This design was run with modified .lib files in place of the original ASAP7 PDK's. Gate delays, capacitances and power were changed (see the excerpt below), so these are not the results of the original ASAP7. The PDK's .lef, .gds and wire RC files are unchanged.

--- src/rtl/regfile_wb_queue.sv ---
// Write-back queue for a 4x16 register file: buffers execute-stage writes, drains one per cycle
// through a registered write port, and forwards pending data to two read lookups.
module regfile_wb_queue #(
  parameter int DATA_W = 16,
  parameter int ADDR_W = 2,
  parameter int DEPTH  = 4
) (
  input  logic                     clk,
  input  logic                     reset,
  input  logic                     flush,
  input  logic                     wb_valid,
  output logic                     wb_ready,
  input  logic [ADDR_W-1:0]        wb_reg,
  input  logic [DATA_W-1:0]        wb_data,
  input  logic                     rf_stall,
  output logic [ADDR_W-1:0]        rf_wreg,
  output logic [DATA_W-1:0]        rf_wdata,
  output logic                     rf_write_en,
  input  logic [ADDR_W-1:0]        q_reg1,
  input  logic [ADDR_W-1:0]        q_reg2,
  output logic                     hit1,
  output logic                     hit2,
  output logic [DATA_W-1:0]        fwd1,
  output logic [DATA_W-1:0]        fwd2,
  output logic [$clog2(DEPTH):0]   count
);

  localparam int PTR_W = $clog2(DEPTH);
  localparam int CNT_W = PTR_W + 1;

  logic [ADDR_W-1:0] reg_mem_q  [DEPTH];
  logic [DATA_W-1:0] data_mem_q [DEPTH];

  logic [PTR_W-1:0]  head_q, head_d;
  logic [PTR_W-1:0]  tail_q, tail_d;
  logic [CNT_W-1:0]  count_q, count_d;
  logic [ADDR_W-1:0] rf_wreg_q, rf_wreg_d;
  logic [DATA_W-1:0] rf_wdata_q, rf_wdata_d;
  logic              rf_en_q, rf_en_d;
  logic              push, pop;

  assign wb_ready    = !reset && (count_q < CNT_W'(DEPTH));
  assign push        = wb_valid && wb_ready && !flush;
  assign pop         = (count_q != '0) && !rf_stall && !flush;
  assign rf_wreg     = rf_wreg_q;
  assign rf_wdata    = rf_wdata_q;
  assign rf_write_en = rf_en_q;
  assign count       = count_q;

  always_comb begin
    head_d     = head_q;
    tail_d     = tail_q;
    count_d    = count_q;
    rf_wreg_d  = rf_wreg_q;
    rf_wdata_d = rf_wdata_q;
    rf_en_d    = 1'b0;
    if (flush) begin
      head_d  = '0;
      tail_d  = '0;
      count_d = '0;
    end else begin
      if (pop) begin
        head_d     = head_q + 1'b1;
        rf_wreg_d  = reg_mem_q[head_q];
        rf_wdata_d = data_mem_q[head_q];
        rf_en_d    = 1'b1;
      end
      if (push) begin
        tail_d = tail_q + 1'b1;
      end
      case ({push, pop})
        2'b10:   count_d = count_q + 1'b1;
        2'b01:   count_d = count_q - 1'b1;
        default: count_d = count_q;
      endcase
    end
  end

  always_ff @(posedge clk or posedge reset) begin
    if (reset) begin
      head_q     <= '0;
      tail_q     <= '0;
      count_q    <= '0;
      rf_wreg_q  <= '0;
      rf_wdata_q <= '0;
      rf_en_q    <= 1'b0;
    end else begin
      head_q     <= head_d;
      tail_q     <= tail_d;
      count_q    <= count_d;
      rf_wreg_q  <= rf_wreg_d;
      rf_wdata_q <= rf_wdata_d;
      rf_en_q    <= rf_en_d;
    end
  end

  // Storage needs no reset: count gates which slots are meaningful.
  always_ff @(posedge clk) begin
    if (push) begin
      reg_mem_q[tail_q]  <= wb_reg;
      data_mem_q[tail_q] <= wb_data;
    end
  end

  // Scan oldest to youngest so the youngest match overrides; output stage is the weakest candidate.
  always_comb begin
    hit1 = 1'b0;
    hit2 = 1'b0;
    fwd1 = '0;
    fwd2 = '0;
    if (rf_en_q && rf_wreg_q == q_reg1) begin
      hit1 = 1'b1;
      fwd1 = rf_wdata_q;
    end
    if (rf_en_q && rf_wreg_q == q_reg2) begin
      hit2 = 1'b1;
      fwd2 = rf_wdata_q;
    end
    for (int k = 0; k < DEPTH; k++) begin
      if (k < int'(count_q)) begin
        if (reg_mem_q[head_q + PTR_W'(k)] == q_reg1) begin
          hit1 = 1'b1;
          fwd1 = data_mem_q[head_q + PTR_W'(k)];
        end
        if (reg_mem_q[head_q + PTR_W'(k)] == q_reg2) begin
          hit2 = 1'b1;
          fwd2 = data_mem_q[head_q + PTR_W'(k)];
        end
      end
    end
  end

endmodule

--- config.mk ---
export PLATFORM = asap7
export DESIGN_NAME = regfile_wb_queue
export DESIGN_NICKNAME = d
export VERILOG_FILES = /design/src/rtl/regfile_wb_queue.sv
export SDC_FILE = /design/constraint.sdc
export NUM_CORES = 1
export LEC_CHECK = 0
export ABC_AREA = 1
export BC_NLDM_LIB_FILES = /design/modified/asap7sc7p5t_AO_RVT_FF_nldm_211120.lib /design/modified/asap7sc7p5t_INVBUF_RVT_FF_nldm_220122.lib /design/modified/asap7sc7p5t_OA_RVT_FF_nldm_211120.lib /design/modified/asap7sc7p5t_SIMPLE_RVT_FF_nldm_211120.lib /design/modified/asap7sc7p5t_SEQ_RVT_FF_nldm_220123.lib
export CAP_MARGIN = 15
export CORE_ASPECT_RATIO = 0.7
export CORE_MARGIN = 1
export CORE_UTILIZATION = 60
export CORNER = BC
export CTS_BUF_LIST = BUFx4_ASAP7_75t_R BUFx8_ASAP7_75t_R BUFx16f_ASAP7_75t_R
export DETAILED_ROUTE_END_ITERATION = 6
export DONT_BUFFER_PORTS = 1
export PLACE_DENSITY_LB_ADDON = 0.08
export SLEW_MARGIN = 25
export SYNTH_ARGS = -nofsm -noshare
export SYNTH_HDL_FRONTEND = slang
export SYNTH_SLANG_ARGS = --single-unit
--- constraint.sdc ---
# times in ps, capacitances in fF
create_clock -name clk -period 470 [get_ports clk]
set_input_delay 47 -clock clk [delete_from_list [all_inputs] [get_ports clk]]
set_output_delay 47 -clock clk [all_outputs]
set_load 1 [all_outputs]
--- asap7_excerpts/config.mk ---
# Some lines of asap7/config.mk
# A value set with ?= is a default, which the design's own settings replace.
export DONT_USE_CELLS          = *x1p*_ASAP7* *xp*_ASAP7*
export DONT_USE_CELLS          += SDF* ICG*
export IO_PLACER_H             ?= M4
export IO_PLACER_V             ?= M5
export PLACE_DENSITY ?= 0.60
export MIN_ROUTING_LAYER       ?= M2
export MIN_CLK_ROUTING_LAYER   ?= M4
export MAX_ROUTING_LAYER       ?= M7
--- asap7_excerpts/tech.lef ---
# Some lines of asap7/lef/asap7_tech_1x_201209.lef
LAYER M2
  TYPE ROUTING ;
  DIRECTION HORIZONTAL ;
  WIDTH 0.018 ;
  PITCH 0.045 0.036 ;
END M2
LAYER M3
  TYPE ROUTING ;
  DIRECTION VERTICAL ;
  PITCH 0.036 ;
  WIDTH 0.018 ;
END M3
LAYER M4
  TYPE ROUTING ;
  DIRECTION HORIZONTAL ;
  PITCH 0.048 ;
  WIDTH 0.024 ;
END M4
LAYER M5
  TYPE ROUTING ;
  DIRECTION VERTICAL ;
  PITCH 0.048 ;
  WIDTH 0.024 ;
END M5
LAYER M6
  TYPE ROUTING ;
  DIRECTION HORIZONTAL ;
  PITCH 0.064 ;
  WIDTH 0.032 ;
END M6
LAYER M7
  TYPE ROUTING ;
  DIRECTION VERTICAL ;
  PITCH 0.064 ;
  WIDTH 0.032 ;
  TYPE ROUTING ;
  DIRECTION VERTICAL ;
END M7
# Some lines of asap7/lef/asap7sc7p5t_28_R_1x_220121a.lef
SITE asap7sc7p5t
  CLASS CORE ;
  SIZE 0.054 BY 0.270 ;
END asap7sc7p5t
--- asap7_excerpts/setRC.tcl ---
# Some lines of asap7/setRC.tcl
# kohm/um and fF/um, for estimates until the routed wires are extracted.
set_layer_rc -layer M2 -resistance 4.62311E-02 -capacitance 1.84542E-01
set_layer_rc -layer M3 -resistance 3.63251E-02 -capacitance 1.53955E-01
set_layer_rc -layer M4 -resistance 2.03083E-02 -capacitance 1.89434E-01
set_layer_rc -layer M5 -resistance 1.93005E-02 -capacitance 1.71593E-01
set_layer_rc -layer M6 -resistance 1.18619E-02 -capacitance 1.76146E-01
set_layer_rc -layer M7 -resistance 1.25311E-02 -capacitance 1.47030E-01
set_wire_rc -signal -resistance 3.23151E-02 -capacitance 1.73323E-01
set_wire_rc -clock -resistance 5.13971E-02 -capacitance 1.44549E-01
--- asap7_excerpts/modified/cells.lib ---
/* modified .lib (not the original values) */
/* An excerpt, not the whole library; the values are the modified ones that the flow read. Cells:
   for some kinds of gate, the type with the most total area after synthesis of the first run. Some
   cells of the worst setup path after layout of the first run are included. Delay tables are given
   for some arcs of that path, cut to the rows and columns near its slews and loads. The other
   tables are samples, cut to their first index points. All files have the units and conditions of
   the first. Everything else is left out. */
/* /design/modified/asap7sc7p5t_AO_RVT_FF_nldm_211120.lib (modified) */
library (asap7sc7p5t_AO_RVT_FF_nldm_211120) {
  delay_model : table_lookup;
  capacitive_load_unit (1,ff);
  leakage_power_unit : "1pW";
  time_unit : "1ps";
  voltage_unit : "1V";
  input_threshold_pct_fall : 50;
  input_threshold_pct_rise : 50;
  nom_voltage : 0.77;
  output_threshold_pct_fall : 50;
  output_threshold_pct_rise : 50;
  slew_lower_threshold_pct_fall : 10;
  slew_lower_threshold_pct_rise : 10;
  slew_upper_threshold_pct_fall : 90;
  slew_upper_threshold_pct_rise : 90;
  lu_table_template (delay_template_7x7_x1) {
    variable_1 : input_net_transition;
    variable_2 : total_output_net_capacitance;
  }
  power_lut_template (power_template_7x7_x1) {
    variable_1 : input_transition_time;
    variable_2 : total_output_net_capacitance;
  }
  cell (AOI21x1_ASAP7_75t_R) {
    area : 0.11664;
    leakage_power () {
      value : 59.7865;
    }
    pin (Y) {
      direction : output;
      function : "(!A1 * !B) + (!A2 * !B)";
      timing () {
        related_pin : "A2";
        timing_sense : negative_unate;
        timing_type : combinational;
        cell_rise (delay_template_7x7_x1) {
          index_1 ("5, 10");
          index_2 ("0.72, 1.44, 2.88");
          values ( \
            "4.46981, 5.56838, 7.75207", \
            "5.17752, 6.29105, 8.47287" \
          );
        }
      }
      internal_power () {
        related_pin : "B";
        when : "(!A1 * !A2)";
        rise_power (power_template_7x7_x1) {
          index_1 ("5, 10, 20");
          index_2 ("0.36, 0.72");
          values ( \
            "0.253344, 0.257074", \
            "0.249081, 0.25115", \
            "0.252392, 0.253132" \
          );
        }
      }
    }
    pin (A1) {
      direction : input;
      capacitance : 1.38856;
    }
    pin (A2) {
      direction : input;
      capacitance : 1.22054;
    }
    pin (B) {
      direction : input;
      capacitance : 1.39061;
    }
  }
}
/* /design/modified/asap7sc7p5t_INVBUF_RVT_FF_nldm_220122.lib (modified) */
library (asap7sc7p5t_INVBUF_RVT_FF_nldm_211120) {
  lu_table_template (delay_template_7x7_x1) {
    variable_1 : input_net_transition;
    variable_2 : total_output_net_capacitance;
  }
  cell (BUFx2_ASAP7_75t_R) {
    area : 0.0729;
    leakage_power () {
      value : 51.3174;
    }
    pin (Y) {
      direction : output;
      function : "A";
    }
    pin (A) {
      direction : input;
      capacitance : 0.611665;
    }
  }
  cell (BUFx3_ASAP7_75t_R) {
    area : 0.08748;
    pin (Y) {
      direction : output;
      function : "A";
      timing () {
        related_pin : "A";
        timing_sense : positive_unate;
        timing_type : combinational;
        cell_fall (delay_template_7x7_x1) {
          index_1 ("80, 160, 320");
          index_2 ("11.52, 23.04, 46.08, 92.16");
          values ( \
            "37.0609, 46.0728, 63.6506, 98.488", \
            "46.4957, 55.5625, 73.0194, 107.912", \
            "60.1676, 69.5953, 87.0806, 121.989" \
          );
        }
      }
    }
    pin (A) {
      direction : input;
      capacitance : 0.735124;
    }
  }
  cell (INVx1_ASAP7_75t_R) {
    area : 0.04374;
    leakage_power () {
      value : 13.3726;
    }
    pin (Y) {
      direction : output;
      function : "!A";
      timing () {
        related_pin : "A";
        timing_sense : negative_unate;
        timing_type : combinational;
        cell_rise (delay_template_7x7_x1) {
          index_1 ("5, 10, 20");
          index_2 ("0.72, 1.44, 2.88");
          values ( \
            "4.32437, 5.96865, 9.18842", \
            "5.55498, 7.36882, 10.5741", \
            "7.29653, 9.70586, 13.5024" \
          );
        }
      }
    }
    pin (A) {
      direction : input;
      capacitance : 0.991388;
    }
  }
}
/* /design/modified/asap7sc7p5t_OA_RVT_FF_nldm_211120.lib (modified) */
library (asap7sc7p5t_OA_RVT_FF_nldm_211120) {
  lu_table_template (delay_template_7x7_x1) {
    variable_1 : input_net_transition;
    variable_2 : total_output_net_capacitance;
  }
  cell (OA21x2_ASAP7_75t_R) {
    area : 0.10206;
    pin (Y) {
      direction : output;
      function : "(A1 * B) + (A2 * B)";
      timing () {
        related_pin : "A1";
        timing_sense : positive_unate;
        timing_type : combinational;
        cell_fall (delay_template_7x7_x1) {
          index_1 ("5, 10, 20");
          index_2 ("1.44, 2.88, 5.76");
          values ( \
            "10.3632, 11.8794, 14.3914", \
            "11.0139, 12.527, 15.0405", \
            "12.3554, 13.8638, 16.3589" \
          );
        }
      }
    }
    pin (A1) {
      direction : input;
      capacitance : 0.643091;
    }
    pin (A2) {
      direction : input;
      capacitance : 0.67443;
    }
    pin (B) {
      direction : input;
      capacitance : 0.661774;
    }
  }
  cell (OAI21x1_ASAP7_75t_R) {
    area : 0.11664;
    leakage_power () {
      value : 41.2086;
    }
    pin (Y) {
      direction : output;
      function : "(!A1 * !A2) + (!B)";
    }
    pin (A1) {
      direction : input;
      capacitance : 1.28878;
    }
    pin (A2) {
      direction : input;
      capacitance : 1.12208;
    }
    pin (B) {
      direction : input;
      capacitance : 1.43405;
    }
  }
}
/* /design/modified/asap7sc7p5t_SIMPLE_RVT_FF_nldm_211120.lib (modified) */
library (asap7sc7p5t_SIMPLE_RVT_FF_nldm_250407) {
  lu_table_template (delay_template_7x7) {
    variable_1 : input_net_transition;
    variable_2 : total_output_net_capacitance;
  }
  power_lut_template (power_template_7x7) {
    variable_1 : input_transition_time;
    variable_2 : total_output_net_capacitance;
  }
  cell (AND2x2_ASAP7_75t_R) {
    area : 0.08748;
    cell_leakage_power : 47.5225;
    leakage_power () {
      value : 47.5225;
    }
    pin (Y) {
      direction : output;
      function : "(A * B)";
      timing () {
        related_pin : "A";
        timing_sense : positive_unate;
        timing_type : combinational;
        cell_rise (delay_template_7x7) {
          index_1 ("40, 80, 160");
          index_2 ("1.44, 2.88");
          values ( \
            "12.3356, 13.9296", \
            "14.4366, 16.0822", \
            "16.8611, 18.6169" \
          );
        }
      }
      internal_power () {
        related_pin : "B";
        rise_power (power_template_7x7) {
          index_1 ("5, 10");
          index_2 ("1.44, 2.88");
          values ( \
            "0.577474, 0.596758", \
            "0.568742, 0.585598" \
          );
        }
      }
    }
    pin (A) {
      direction : input;
      capacitance : 0.554216;
    }
    pin (B) {
      direction : input;
      capacitance : 0.565471;
    }
  }
  cell (NAND2x1_ASAP7_75t_R) {
    area : 0.08748;
    cell_leakage_power : 32.13;
    leakage_power () {
      value : 32.13;
    }
    pin (Y) {
      direction : output;
      function : "(!A) + (!B)";
      timing () {
        related_pin : "A";
        timing_sense : negative_unate;
        timing_type : combinational;
        cell_rise (delay_template_7x7) {
          index_1 ("80, 160");
          index_2 ("1.44, 2.88, 5.76");
          values ( \
            "20.2671, 25.5794, 34.1364", \
            "28.3383, 35.3322, 46.5321" \
          );
        }
      }
    }
    pin (A) {
      direction : input;
      capacitance : 1.06819;
    }
    pin (B) {
      direction : input;
      capacitance : 1.06974;
    }
  }
  cell (NOR2x1_ASAP7_75t_R) {
    area : 0.08748;
    cell_leakage_power : 40.3682;
    leakage_power () {
      value : 40.3682;
    }
    pin (Y) {
      direction : output;
      function : "(!A * !B)";
      timing () {
        related_pin : "A";
        timing_sense : negative_unate;
        timing_type : combinational;
        cell_rise (delay_template_7x7) {
          index_1 ("5, 10, 20");
          index_2 ("0.72, 1.44, 2.88");
          values ( \
            "6.24663, 7.9858, 11.3874", \
            "7.36866, 9.16334, 12.5819", \
            "8.8142, 10.9539, 14.7526" \
          );
        }
      }
    }
    pin (A) {
      direction : input;
      capacitance : 1.30733;
    }
    pin (B) {
      direction : input;
      capacitance : 1.32503;
    }
  }
  cell (OR2x2_ASAP7_75t_R) {
    area : 0.08748;
    cell_leakage_power : 84.3712;
    leakage_power () {
      value : 84.3712;
    }
    pin (Y) {
      direction : output;
      function : "(A) + (B)";
      timing () {
        related_pin : "A";
        timing_sense : positive_unate;
        timing_type : combinational;
        cell_rise (delay_template_7x7) {
          index_1 ("5, 10");
          index_2 ("1.44, 2.88, 5.76");
          values ( \
            "9.57008, 11.1481, 13.93", \
            "10.6157, 12.1897, 14.9768" \
          );
        }
      }
    }
    pin (A) {
      direction : input;
      capacitance : 0.574119;
    }
    pin (B) {
      direction : input;
      capacitance : 0.572042;
    }
  }
  cell (TIEHIx1_ASAP7_75t_R) {
    area : 0.04374;
    cell_leakage_power : 0.596744;
    leakage_power () {
      value : 0.596744;
    }
    pin (H) {
      direction : output;
      function : "1";
    }
  }
  cell (XOR2x2_ASAP7_75t_R) {
    area : 0.16038;
    cell_leakage_power : 96.2092;
    leakage_power () {
      value : 96.2092;
    }
    pin (Y) {
      direction : output;
      function : "(A * !B) + (!A * B)";
      timing () {
        related_pin : "A";
        timing_sense : non_unate;
        timing_type : combinational;
        cell_rise (delay_template_7x7) {
          index_1 ("5, 10");
          index_2 ("1.44, 2.88, 5.76");
          values ( \
            "13.3784, 14.8757, 17.4245", \
            "14.2282, 15.7279, 18.2762" \
          );
        }
      }
    }
    pin (A) {
      direction : input;
      capacitance : 1.40411;
    }
    pin (B) {
      direction : input;
      capacitance : 1.52525;
    }
  }
}
/* /design/modified/asap7sc7p5t_SEQ_RVT_FF_nldm_220123.lib (modified) */
library (asap7sc7p5t_SEQ_RVT_FF_nldm_220123) {
  lu_table_template (delay_template_7x7) {
    variable_1 : input_net_transition;
    variable_2 : total_output_net_capacitance;
  }
  power_lut_template (passive_power_template_7x1) {
    variable_1 : input_transition_time;
  }
  cell (DFFASRHQNx1_ASAP7_75t_R) {
    area : 0.37908;
    pin (QN) {
      direction : output;
      function : "IQN";
      timing () {
        related_pin : "CLK";
        timing_sense : non_unate;
        timing_type : rising_edge;
        cell_fall (delay_template_7x7) {
          index_1 ("10, 20, 40, 80");
          index_2 ("23.04, 46.08");
          values ( \
            "62.7248, 95.9413", \
            "64.4589, 97.655", \
            "67.0561, 100.283", \
            "70.4909, 103.699" \
          );
        }
      }
    }
    pin (CLK) {
      direction : input;
      capacitance : 0.598751;
    }
    pin (D) {
      direction : input;
      capacitance : 0.741881;
    }
    pin (RESETN) {
      direction : input;
      capacitance : 0.955462;
    }
    pin (SETN) {
      direction : input;
      capacitance : 1.38571;
    }
    ff (IQN,IQNN) {
      clear : "!SETN";
      clocked_on : "CLK";
      next_state : "!D";
      preset : "!RESETN";
    }
  }
  cell (DFFHQNx1_ASAP7_75t_R) {
    area : 0.2916;
    leakage_power () {
      value : 87.4048;
    }
    pin (QN) {
      direction : output;
      function : "IQN";
    }
    pin (CLK) {
      direction : input;
      capacitance : 0.621192;
      internal_power () {
        when : "(!D * !QN)";
        fall_power (passive_power_template_7x1) {
          index_1 ("5, 10");
          values ( \
            "0.525555, 0.521313" \
          );
        }
      }
    }
    pin (D) {
      direction : input;
      capacitance : 0.739406;
    }
    ff (IQN,IQNN) {
      clocked_on : "CLK";
      next_state : "!D";
    }
  }
}
(results with the modified .lib)
# Cells and area after synthesis of the first run, for the excerpt's cell types
# synth_cell_usage
cell	n	total_area_um2
DFFHQNx1	72	20.995
AND2x2	204	17.846
AOI21x1	146	17.029
OAI21x1	88	10.264
DFFASRHQNx1	26	9.856
NAND2x1	90	7.873
OA21x2	56	5.715
BUFx2	57	4.155
NOR2x1	37	3.237
INVx1	41	1.793
XOR2x2	5	0.802
BUFx3	6	0.525
OR2x2	2	0.175
TIEHIx1	1	0.044
types not in the excerpt (17)	251	24.217
all cells	1082	124.528

# Slew, load and delay along the final worst setup path of the first run
# With extracted wires. A load is pins plus wire; the timer also models wire resistance, so a delay can differ from the table's value at that load.
# layout_launch
path_type	reg-to-output
launch_clk_at_ps	52.6
# layout_path_arcs
cell	arc	edge_in_out	input_wire_delay_ps	input_transition_ps	fanout	load_fF	arc_delay_ps
DFFASRHQNx1	CLK -> QN	rise -> fall	0.0	26.9	30	25.34	65.2
BUFx3	A -> Y	fall -> fall	7.1	91.8	54	43.62	54.3
NAND2x1	A -> Y	fall -> rise	6.9	87.1	2	2.92	26.5
AOI21x1	A1 -> Y	rise -> fall	0.2	29.9	3	3.00	10.3
OA21x2	A1 -> Y	fall -> fall	0.2	19.7	1	1.17	12.0
OAI21x1	A2 -> Y	fall -> rise	0.1	4.6	33	35.11	44.1
AND2x2	A -> Y	rise -> rise	26.3	159.0	1	1.35	16.7
OAI21x1	A1 -> Y	rise -> fall	0.1	6.8	1	1.33	4.5
AOI21x1	A2 -> Y	fall -> rise	0.1	8.4	1	1.24	5.7
# layout_capture
t_arrival_ps	333.0
required_time_ps	423.0
path_slack_ps	90.0

(results with the modified .lib)
==> results of run 1 <==
-- worst register-to-register path, stage delays in order (launching register included) --
cell and delay, ps:
DFFASRHQNx1 68, INVx2 48, BUFx6f 35, AO21x1 57
AND2x2 10, AO21x1 15, NOR2x1 10, AO21x1 7
-- kinds of logic (layout without fill, tap and decap cells) --
logic type,count (synthesis),in the layout,synth area share [%]
buf+inv,127,84,8.161
simple gates,385,385,27.23
flops,98,98,24.77
other cells,1,26,0.03512
compound gates,464,464,38.88
xor+xnor,7,7,0.9132
-- sequential cells by signal, summed over array words and instances, names as in the netlist --
| register | count |
|---|---|
| reg_mem_q | 8 |
| rf_wreg | 2 |
| count | 3 |
| rf_wdata | 16 |
| head_q | 2 |
| tail_q | 2 |
| rf_write_en | 1 |
| data_mem_q | 64 |
-- power breakdown --
part           switching, W  total (W)  internal (W)
clock              0.000148   0.000193     0.0000445
combinational      0.000897    0.00140      0.000506
sequential         0.000112   0.000466      0.000355
-- metal layers --
| layer | track usage [%] | vias up | wire length (um) |
|---|---|---|---|
| M1 | - | 3565 | - |
| M2 | 27.81 | 5124 | 1021 |
| M3 | 27.97 | 535 | 1440 |
| M4 | 3.379 | 81 | 257 |
| M5 | 2.761 | 0 | 88 |
| M6 | 0 | 0 | 0 |
| M7 | 0 | - | 0 |
-- final cells by class --
type | instances | area (um^2)
Clock buffer | 10 | 1.094
Multi-Input combinational cell | 856 | 83.47
Tap cell | 88 | 2.566
Inverter | 43 | 1.910
Sequential cell | 98 | 30.85
Clock inverter | 6 | 1.006
Timing Repair Buffer | 25 | 2.202
Fill cell | 1219 | 79.77
Tie cell | 26 | 1.137
-- per-stage QoR --
stage	hold slack, ps	instance area (um^2)
6_report	5.495	124.2
5_1_grt	2.789	124.2
4_1_cts	4.587	124.2
3_5_place_dp	28.56	120.8
3_3_place_gp	28.70	120.4
2_1_floorplan	27.93	125.6
-- placed cells by master, fill, tap and decap left out, drive strengths merged --
cell / instances
TIEHI: 26
NAND2: 92
NOR2: 37
CKINVDC: 2
AOI21: 146
XOR2: 5
OA211: 2
OA21: 56
OAI22: 1
AO22: 1
AND3: 46
AND2: 206
AO21: 169
DFFHQN: 72
AO32: 1
OAI21: 88
XNOR2: 2
BUF: 35
OR2: 2
OR3: 2
INV: 47
DFFASRHQN: 26
-- path summary, 6_finish.rpt --
path                                             from                    endpoint  slack (ps)  cells past startpoint
max                             head_q[0]$_DFFE_PP0P_                    fwd2[10]          90                      8
min                                             flush        count[2]$_DFFE_PP0P_           5                      3
max reg2reg                     head_q[0]$_DFFE_PP0P_     rf_wdata[9]$_DFFE_PP0P_         211                      7
min reg2reg                data_mem_q[3][1]$_DFFE_PP_  data_mem_q[3][1]$_DFFE_PP_          29                      2
max in group asynchronous                       reset       head_q[0]$_DFFE_PP0P_         435                      2
min in group asynchronous                       reset    rf_wdata[11]$_DFFE_PP0P_           9                      2
-- what timing repair did --
| action | 4_1_cts | 5_1_grt |
|---|---|---|
| hold endpoints to repair | 73 | 0 |
| endpoints found under the setup margin | 0 | 0 |
| hold buffers | 19 | 0 |
==> metrics.md, run 1 <==
| Metric | Value |
|---|---|
| Status | `finished clean` |
| Slowest cell delay on critical path | `65 ps` |
| Area grow syn2layout | `-0.2345%` |
| Peak VDD IR | `4.220 mV` |
| Class of the worst hold path | `in -> reg` |
| Clk buf depth | `2` |
| Achievable Freq | `2.631 GHz` |
| Num Clock Sinks | `98` |
| Top delay family on crit path | `compound AO/OA/AOI/OAI gates` |
| Setup TNS | `0 ps` |
| Via count | `9305` |
| Die height | `14.05 um` |
| GP Congestion | `0.6264` |
| Post-synth ARST share | `26.53%` |
| Critical-path cell list | `BUFx3 -> NAND2x1 -> AOI21x1 -> OA21x2 -> OAI21x1 -> AND2x2 -> OAI21x1 -> AOI21x1` |
| Core region area | `204.0 um^2` |
| Initial DRC count | `123` |
| Fin crit share | `80.86%` |
| Pre-Repair DR Iteration Count | `4` |
| Die span in x | `19.22 um` |
| Cell Area, Synth | `124.5 um^2` |
| Post-cts resize count | `0` |
| TritonCTS buffer count | `9` |
| Synth top area share | `16.86%` |
| Starting Density | `61.04%` |
| Critical path peak fanout | `54` |
| Pwr dens | `16600 nW/um^2` |
| ANT nets after route | `0` |
| Unrepaired setup endpoints after global routing | `false` |
| Final Util | `60.90%` |
| Post-DP HPWL | `2050 um` |
| Final hold vios | `0` |
| Io pins | `84` |
| Nature of the critical path endpoint | `primary output` |
| Arr. time, crit path | `333 ps` |
| First-pass GRT wire length | `4376 um` |
| Largest net degree at the start of global routing | `66` |
| Post-CTS Setup Inserts | `0` |
| Reg clk slew, reported paths | `27 ps` |
| Ranking of synthesized cells by area | `DFFHQNx1 (17%), AND2x2 (14%), AOI21x1 (14%), AO21x1 (12%), OAI21x1 (8.2%)` |
| DRT Wirelength | `2808 um` |
| Die Footprint | `270.1 um^2` |
| Leak | `50.22 nW` |
| CP Class | `reg -> out` |
| Worst Tran Pin Value | `201.8 ps` |
| Seq cells post-synth | `98` |
| Layout Nets | `1086` |
| Tot Pwr | `0.002063 W` |
| Gate Count Post-Synth | `1082` |
| Place WS | `156.9 ps` |
| Vias per cell | `8.077` |
| Vias in the first global route | `8445` |
| CTS Root Cell | `BUFx4` |
| Synth Flop Type | `DFFHQNx1` |
| TritonCTS clock tree | `done` |
| PnR worst setup slack | `89.95 ps` |
| DRC errors left | `0` |
| Type of origin of the critical path | `flop` |
| Max stage delay cell, worst path | `DFFASRHQNx1` |
| GRT overflow | `0` |
| H-tree depth | `3` |
| Buffers plus inverters on the worst setup path | `1` |
| CP Data Required Time | `423 ps` |
| Placed Cells | `1117` |
| Worst skew pair latency | `54 ps` |
| Share of post-route cells with drive strength above 1 | `29.79%` |
| Synth warn | `1` |
| Headroom to the max-slew limit | `36.93%` |
| Post-Syn Area per Cell | `0.1151 um^2` |
| Cell taking the most area after synthesis | `DFFHQNx1` |
| Final cell count without fillers | `1152` |
| Seq/Total Area, Yosys | `24.77%` |
| Netlist cell types | `31` |
| Per-cell routed wire length | `2.438 um` |
| Port Buf Inserts | `0` |
| Most frequent cell after synthesis | `AND2x2` |
| Max Cap Violations | `0` |
| GRT Total Usage | `12.84%` |
| # diodes | `0` |
| Final min period | `380.0 ps` |
| Synth top cells by count | `AND2x2 (204), AO21x1 (169), AOI21x1 (146)` |
| Max Slew Vio Count | `0` |
| Rows | `44` |
| Worst Skew | `5.454 ps` |
| Endpoints failing setup | `0` |
No activity file was read; power rests on OpenSTA's default activity.
==> run 2: changes to the inputs <==
--- a/config.mk
+++ b/config.mk
@@ -5,12 +5,12 @@
 export SDC_FILE = /design/constraint.sdc
 export NUM_CORES = 1
 export LEC_CHECK = 0
-export ABC_AREA = 1
+export ABC_AREA = 0
 export BC_NLDM_LIB_FILES = /design/modified/asap7sc7p5t_AO_RVT_FF_nldm_211120.lib /design/modified/asap7sc7p5t_INVBUF_RVT_FF_nldm_220122.lib /design/modified/asap7sc7p5t_OA_RVT_FF_nldm_211120.lib /design/modified/asap7sc7p5t_SIMPLE_RVT_FF_nldm_211120.lib /design/modified/asap7sc7p5t_SEQ_RVT_FF_nldm_220123.lib
 export CAP_MARGIN = 15
 export CORE_ASPECT_RATIO = 0.7
 export CORE_MARGIN = 1
-export CORE_UTILIZATION = 60
+export CORE_UTILIZATION = 58
 export CORNER = BC
 export CTS_BUF_LIST = BUFx4_ASAP7_75t_R BUFx8_ASAP7_75t_R BUFx16f_ASAP7_75t_R
 export DETAILED_ROUTE_END_ITERATION = 6
==> constraint.sdc (replaced) <==
# times in ps, capacitances in fF
create_clock -name clk -period 320 [get_ports clk]
set_input_delay 32 -clock clk [delete_from_list [all_inputs] [get_ports clk]]
set_output_delay 32 -clock clk [all_outputs]
set_load 1 [all_outputs]
(results with the modified .lib)
==> run 2 against run 1 <==
- the run now ends with negative hold slack unresolved
- hold slack worse by 8.0 ps
- clock skew decreased by 0.50 ps
- sequential cell count unchanged
- largest power group unchanged
==> metrics.md, run 2 <==
| Metric | Value |
|---|---|
| Nature of the critical path endpoint | `primary output` |
| Clk buf depth | `2` |
| CTS Root Cell | `BUFx4` |
| First-pass GRT wire length | `4459 um` |
| H-tree depth | `3` |
| Register name with the most flops | `data_mem_q` |
| Die Footprint | `269.6 um^2` |
| GRT Total Usage | `13.03%` |
| GP Congestion | `0.5994` |
| Max Slew Vio Count | `0` |
| Gate Count Post-Synth | `1040` |
| Setup TNS | `0 ps` |
| Worst Tran Pin Value | `207.1 ps` |
| Die height | `14.04 um` |
| Pre-Repair DR Iteration Count | `4` |
| Synth warn | `1` |
| Post-Syn Area per Cell | `0.1155 um^2` |
| Seq cells post-synth | `98` |
| Final hold vios | `1` |
| CP Data Required Time | `288 ps` |
| Arr. time, crit path | `281 ps` |
| Cell Area, Synth | `120.1 um^2` |
| Cell taking the most area after synthesis | `DFFHQNx1` |
| Worst skew pair latency | `53 ps` |
| Reg power frac | `33.7%` |
| Fin crit share | `97.89%` |
| Io pins | `84` |
| CP Class | `reg -> out` |
| Endpoints failing setup | `0` |
| DRT Wirelength | `2902 um` |
| Largest net degree at the start of global routing | `129` |
| Die span in x | `19.20 um` |
| Seq/Total Area, Yosys | `25.68%` |
| Worst Skew | `4.957 ps` |
| Headroom to the max-slew limit | `35.29%` |
| Sw power | `0.0009897 W` |
| Num Clock Sinks | `98` |
| Critical path peak fanout | `64` |
| Leak | `45.92 nW` |
| Vias per cell | `8.558` |
| DRC errors left | `0` |
| Unrepaired setup endpoints after global routing | `false` |
| Post-DP HPWL | `2041 um` |
| Status | `complete, but fails checks` |
| Layout Nets | `1082` |
| GRT overflow | `0` |
| Share of post-route cells with drive strength above 1 | `33.68%` |
| Reg clk slew, reported paths | `28 ps` |
| Post-synth ARST share | `26.53%` |
| Via count | `9825` |
| Sw frac | `49.70%` |
| Critical-path cell list | `INVx2 -> BUFx3 -> OA211x2 -> AO21x1 -> OR3x1 -> OA211x2 -> AO221x1` |
| Violated checks | `negative hold slack` |
| Most frequent cells in the layout | `AO21x1 (145), OA21x2 (121), OA211x2 (114)` |
| Synth top cells by count | `AO21x1 (145), OA21x2 (121), OA211x2 (114)` |
| Port Buf Inserts | `0` |
| Initial DRC count | `410` |
| Most frequent cell after synthesis | `AO21x1` |
| # diodes | `0` |
| Type of origin of the critical path | `flop` |
| Fin Hold WS | `-2.456 ps` |
| TritonCTS buffer count | `9` |
| Synth Flop Type | `DFFHQNx1` |
| Most common cell after layout, fill and taps aside | `AO21x1` |
| Achievable Freq | `3.192 GHz` |
| Comb power frac | `52.0%` |
| Max FFs per register | `64` |
| Rows | `44` |
| Slowest cell delay on critical path | `51 ps` |
| Final min period | `313.3 ps` |
| Class of the worst hold path | `in -> async` |
| Vias in the first global route | `8610` |
| Max Cap Violations | `0` |
| Tot Pwr | `0.001992 W` |
| ANT nets after route | `0` |
| Ranking of synthesized cells by area | `DFFHQNx1 (17%), OA211x2 (11%), AO21x1 (11%), OA21x2 (10%), DFFASRHQNx1 (8.2%)` |
| Starting Density | `58.89%` |
| Max stage delay cell, worst path | `DFFASRHQNx1` |
| Pwr dens | `16000 nW/um^2` |
| Area grow syn2layout | `3.593%` |
| TritonCTS clock tree | `done` |
| Synth top area share | `17.48%` |
| Int Power | `0.001002 W` |
| Clock power share | `14.4%` |
| Peak VDD IR | `3.846 mV` |
| Most used cell, CP | `OA211x2` |
| Netlist cell types | `33` |
| Per-cell routed wire length | `2.528 um` |
| Core region area | `204.0 um^2` |
[run 2: what timing repair did]
| action | in CTS | in global routing |
|---|---|---|
| setup endpoints to repair | 0 | 26 |
| setup buffers | 0 | 2 |
| endpoints found under the hold margin | 79 | 0 |
| resized for setup | 0 | 1 |
| hold buffers | 61 | 0 |
[run 2: metal layers]
metal	wire, um	track usage, %
M2	1040	29.28
M3	1420	27.00
M4	346	4.020
M5	83	2.544
M6	0	0
M7	9	0.3213
[run 2: path summary, 6_finish.rpt]
path	start	to	slack [ps]	cells past startpoint
max in group asynchronous	reset	rf_wdata[10]$_DFFE_PP0P_	295	2
worst max-delay path	head_q[0]$_DFFE_PP0P_	fwd1[9]	7	7
worst max register to register	count[2]$_DFFE_PP0P_	data_mem_q[2][7]$_DFFE_PP_	109	7
worst min register to register	data_mem_q[3][5]$_DFFE_PP_	data_mem_q[3][5]$_DFFE_PP_	34	2
min in group clk	wb_valid	tail_q[1]$_DFFE_PP0P_	0.8	3
worst min-delay path	reset	count[0]$_DFFE_PP0P_	-2	2
[run 2: area by class of cell]
| class | instances | area (um^2) |
|---|---|---|
| Fill cell | 1237 | 79.55 |
| Multi-Input combinational cell | 758 | 77.62 |
| Sequential cell | 98 | 30.85 |
| Timing Repair Buffer | 74 | 6.284 |
| Inverter | 88 | 3.893 |
| Tap cell | 88 | 2.566 |
| Tie cell | 26 | 1.137 |
| Clock buffer | 10 | 1.094 |
| Clock inverter | 6 | 1.006 |
[run 2: cell families after synthesis]
| family | count (synthesis) | synth area share [%] |
|---|---|---|
| AO/OA/AOI/OAI | 473 | 42.63 |
| AND/OR/NAND/NOR | 274 | 20.46 |
| buffers and inverters | 183 | 9.721 |
| flip-flops | 98 | 25.68 |
| XOR/XNOR | 11 | 1.468 |
| other | 1 | 0.03641 |
[run 2: per-stage QoR]
step | hold slack, ps | instances | worst slack (ps) | instance area [um^2] | util (%)
2_1_floorplan | 32.30 | 1065 | 93.16 | 121.2 | -
3_3_place_gp | 33.15 | 1069 | 66.26 | 117.6 | 57.63
3_5_place_dp | 33.02 | 1069 | 62.11 | 117.6 | 57.63
4_1_cts | 0.6199 | 1146 | 4.668 | 124.1 | 60.83
5_1_grt | 0.3848 | 1148 | 0.8700 | 124.5 | 61.01
6_report | -2.456 | 1148 | 6.741 | 124.5 | 61.01
[run 2: power groups by stage]
stage / clock network [W] / registers (W) / logic (W)
2_1_floorplan: 0 / 0.000655 / 0.000920
5_1_grt: 0.000300 / 0.000680 / 0.00108
6_report: 0.000287 / 0.000670 / 0.00103
3_3_place_gp: 0 / 0.000685 / 0.000989
3_5_place_dp: 0 / 0.000684 / 0.000993
4_1_cts: 0.000286 / 0.000672 / 0.00102
[run 2: worst max-delay path, delay by kind of cell, from the launching register on]
family,cells,cell delay (ps)
buffers and inverters,2,55
AND/OR/NAND/NOR,1,13
flip-flops,1,51
AO/OA/AOI/OAI,4,76
==> run 3: changes to the inputs <==
--- a/config.mk
+++ b/config.mk
@@ -10,12 +10,13 @@
 export CAP_MARGIN = 15
 export CORE_ASPECT_RATIO = 0.7
 export CORE_MARGIN = 1
-export CORE_UTILIZATION = 58
+export CORE_UTILIZATION = 60
 export CORNER = BC
 export CTS_BUF_LIST = BUFx4_ASAP7_75t_R BUFx8_ASAP7_75t_R BUFx16f_ASAP7_75t_R
 export DETAILED_ROUTE_END_ITERATION = 6
 export DONT_BUFFER_PORTS = 1
 export PLACE_DENSITY_LB_ADDON = 0.08
+export REMOVE_ABC_BUFFERS = 1
 export SLEW_MARGIN = 25
 export SYNTH_ARGS = -nofsm -noshare
 export SYNTH_HDL_FRONTEND = slang
==> constraint.sdc (replaced) <==
# times in ps, capacitances in fF
create_clock -name clk -period 313 [get_ports clk]
set_input_delay 31.3 -clock clk [delete_from_list [all_inputs] [get_ports clk]]
set_output_delay 31.3 -clock clk [all_outputs]
set_load 1 [all_outputs]
(results with the modified .lib)
==> run 3 against run 2 <==
- the run now ends clean
- global-route usage increased by 0.27 points
- hold slack better by 4.0 ps
- register-to-register slack got worse by 6 ps
- sequential power rose by 2%
- combinational power about the same
- total power up 3.8%
- sequential cell count did not move
- first-iteration DRC count shrank 8.5%
- die area fell by 2.9%
- cell area grew 0.63%
- via count is 1.9% higher
- sequential share of layout area is 0.16 points lower
- critical path type unchanged
==> metrics.md, run 3 (synthesized netlist as in run 2, its figures left out) <==
| Metric | Value |
|---|---|
| Status | `finished clean` |
| DRC errors left | `0` |
| CP Class | `reg -> out` |
| Most common cell after layout, fill and taps aside | `AO21x1` |
| Initial DRC count | `375` |
| Clk buf depth | `2` |
| Die span in x | `18.91 um` |
| ANT nets after route | `0` |
| Reg clk slew, reported paths | `24 ps` |
| GRT busiest layer | `M2` |
| Area of the multi-input gates | `77.62 um^2` |
| Layout Nets | `1091` |
| Die Footprint | `261.7 um^2` |
| M3 GRT Util | `24.31%` |
| Peak VDD IR | `5.645 mV` |
| Arr. time, crit path | `273 ps` |
| Worst Skew | `5.591 ps` |
| Largest net degree at the start of global routing | `45` |
| CP Data Required Time | `282 ps` |
| M2 wire length | `1145 um` |
| Final hold vios | `0` |
| Class of the worst hold path | `in -> async` |
| Via count | `10011` |
| First-pass GRT wire length | `4437 um` |
| CP Capture Point | `fwd1[11]` |
| Type of origin of the critical path | `flop` |
| TritonCTS clock tree | `done` |
| Place WS | `47.16 ps` |
| Num Clock Sinks | `98` |
| DRT Wirelength | `2942 um` |
| M3 wire len | `1281 um` |
| Post-DP HPWL | `1918 um` |
| Unrepaired setup endpoints after global routing | `false` |
| PnR worst setup slack | `8.379 ps` |
| Worst Tran Pin Value | `133.4 ps` |
| Port Buf Inserts | `0` |
| Rows | `43` |
| Int Power | `0.001086 W` |
| # diodes | `0` |
| CTS Root Cell | `BUFx4` |
| Starting Density | `61.42%` |
| Setup TNS | `0 ps` |
| Max Cap Violations | `0` |
| DR WL M4 | `451 um` |
| GRT Total Usage | `13.29%` |
| Register name with the most flops | `data_mem_q` |
| Achievable Freq | `3.283 GHz` |
| Final min period | `304.6 ps` |
| Reg2reg setup slack | `103 ps` |
| Worst skew pair latency | `54 ps` |
| Fillers | `1147` |
| Fin crit share | `97.32%` |
| Reg2Reg Depth | `7` |
| Headroom to the max-slew limit | `58.31%` |
| Most frequent cells in the layout | `AO21x1 (145), OA21x2 (121), OA211x2 (114)` |
| Placed Cells | `1073` |
| Final Util | `64.03%` |
| Worst r2r src | `count[2]$_DFFE_PP0P_` |
| Die height | `13.84 um` |
| Critical path peak fanout | `32` |
| Io pins | `84` |
| Reg power frac | `33.1%` |
| Max Slew Vio Count | `0` |
| Pre-Repair DR Iteration Count | `4` |
| Routing usage on M2 | `34.28%` |
| Clock power share | `15.8%` |
| FF-to-FF End | `data_mem_q[1][7]$_DFFE_PP_` |
| GP Congestion | `0.5949` |
| GRT overflow | `0` |
| Fin Hold WS | `1.573 ps` |
| Share of post-route cells with drive strength above 1 | `34.24%` |
| Max FFs per register | `64` |
| Vias per cell | `8.668` |
| GR Layer Usage M4 | `3.992%` |
| Endpoints failing setup | `0` |
| Comb power frac | `51.0%` |
| Area grow syn2layout | `4.248%` |
| Vias in the first global route | `8240` |
| Core region area | `195.6 um^2` |
| Per-cell routed wire length | `2.547 um` |
| Nature of the critical path endpoint | `primary output` |
| Leak | `46.43 nW` |
| Sw frac | `47.48%` |
| Reg area | `30.85 um^2` |
| Pwr dens | `16510 nW/um^2` |
| Critical path launch point | `head_q[0]$_DFFE_PP0P_` |
| TritonCTS buffer count | `9` |
| Final cell count without fillers | `1155` |
| Sw power | `0.0009814 W` |
| H-tree depth | `3` |
run 3: cell count changes in the layout (fill, tap and decap cells not counted):
cell	change
BUFx3	+8
BUFx16f	+3
CKINVDCx5p33	-2
INVx4	-2
BUFx24	-1
BUFx4f	+1
BUFx6f	+1
BUFx8	+1
run 3: cell type report:
cell class / instances / share of cell area [%]
Clock inverter: 2 / 0.1513
Timing Repair Buffer: 83 / 5.437
Inverter: 88 / 3.108
Multi-Input combinational cell: 758 / 61.98
Tie cell: 26 / 0.9080
Sequential cell: 98 / 24.63
Tap cell: 86 / 2.002
Clock buffer: 14 / 1.781
run 3: per-layer routing:
layer  share of wire [%]  vias to the layer above
M5                   2.1                        0
M1                     -                     3729
M6                     0                        0
M3                    44                      901
M7                     0                        -
M4                    15                       84
M2                    39                     5297
run 3: per-stage QoR:
stage	power, W	area, um^2
floorplan	0.001575	113.4
global placement	0.001699	117.7
detailed placement	0.001702	117.7
CTS	0.002056	125.1
global route	0.002134	125.2
finish	0.002067	125.2
run 3: worst min path at each step:
stage	start	to	slack, ps	cells after the start
floorplan	data_mem_q[0][11]$_DFFE_PP_	data_mem_q[0][11]$_DFFE_PP_	32	2
global placement	data_mem_q[3][15]$_DFFE_PP_	data_mem_q[3][15]$_DFFE_PP_	33	2
detailed placement	data_mem_q[3][15]$_DFFE_PP_	data_mem_q[3][15]$_DFFE_PP_	33	2
CTS	reset	tail_q[0]$_DFFE_PP0P_	1	2
global route	reset	tail_q[0]$_DFFE_PP0P_	0.7	2
finish	reset	tail_q[1]$_DFFE_PP0P_	2	2
run 3: timing repair:
item | CTS | global route
hold buffers | 61 | 0
cloned | 0 | 0
setup buffers | 4 | 1
endpoints found under the setup margin | 23 | 20
pin swaps | 1 | 0
endpoints found under the hold margin | 79 | 0
gates resized for setup | 1 | 0
run 3: worst max-delay path, stage by stage, from the launching register on:
cell	delay [ps]
DFFASRHQNx1	38
INVx2	12
BUFx3	27
OA211x2	30
NOR3x2	25
NOR2x2	18
BUFx6f	18
OA21x2	12
OA211x2	13
AO221x1	14
run 3: power by group through the flow:
stage	Combinational (W)	Sequential, W	Clock [W]
floorplan	0.000885	0.000689	0
global placement	0.00100	0.000698	0
detailed placement	0.00100	0.000698	0
CTS	0.00104	0.000684	0.000329
global route	0.00110	0.000695	0.000340
finish	0.00105	0.000685	0.000327
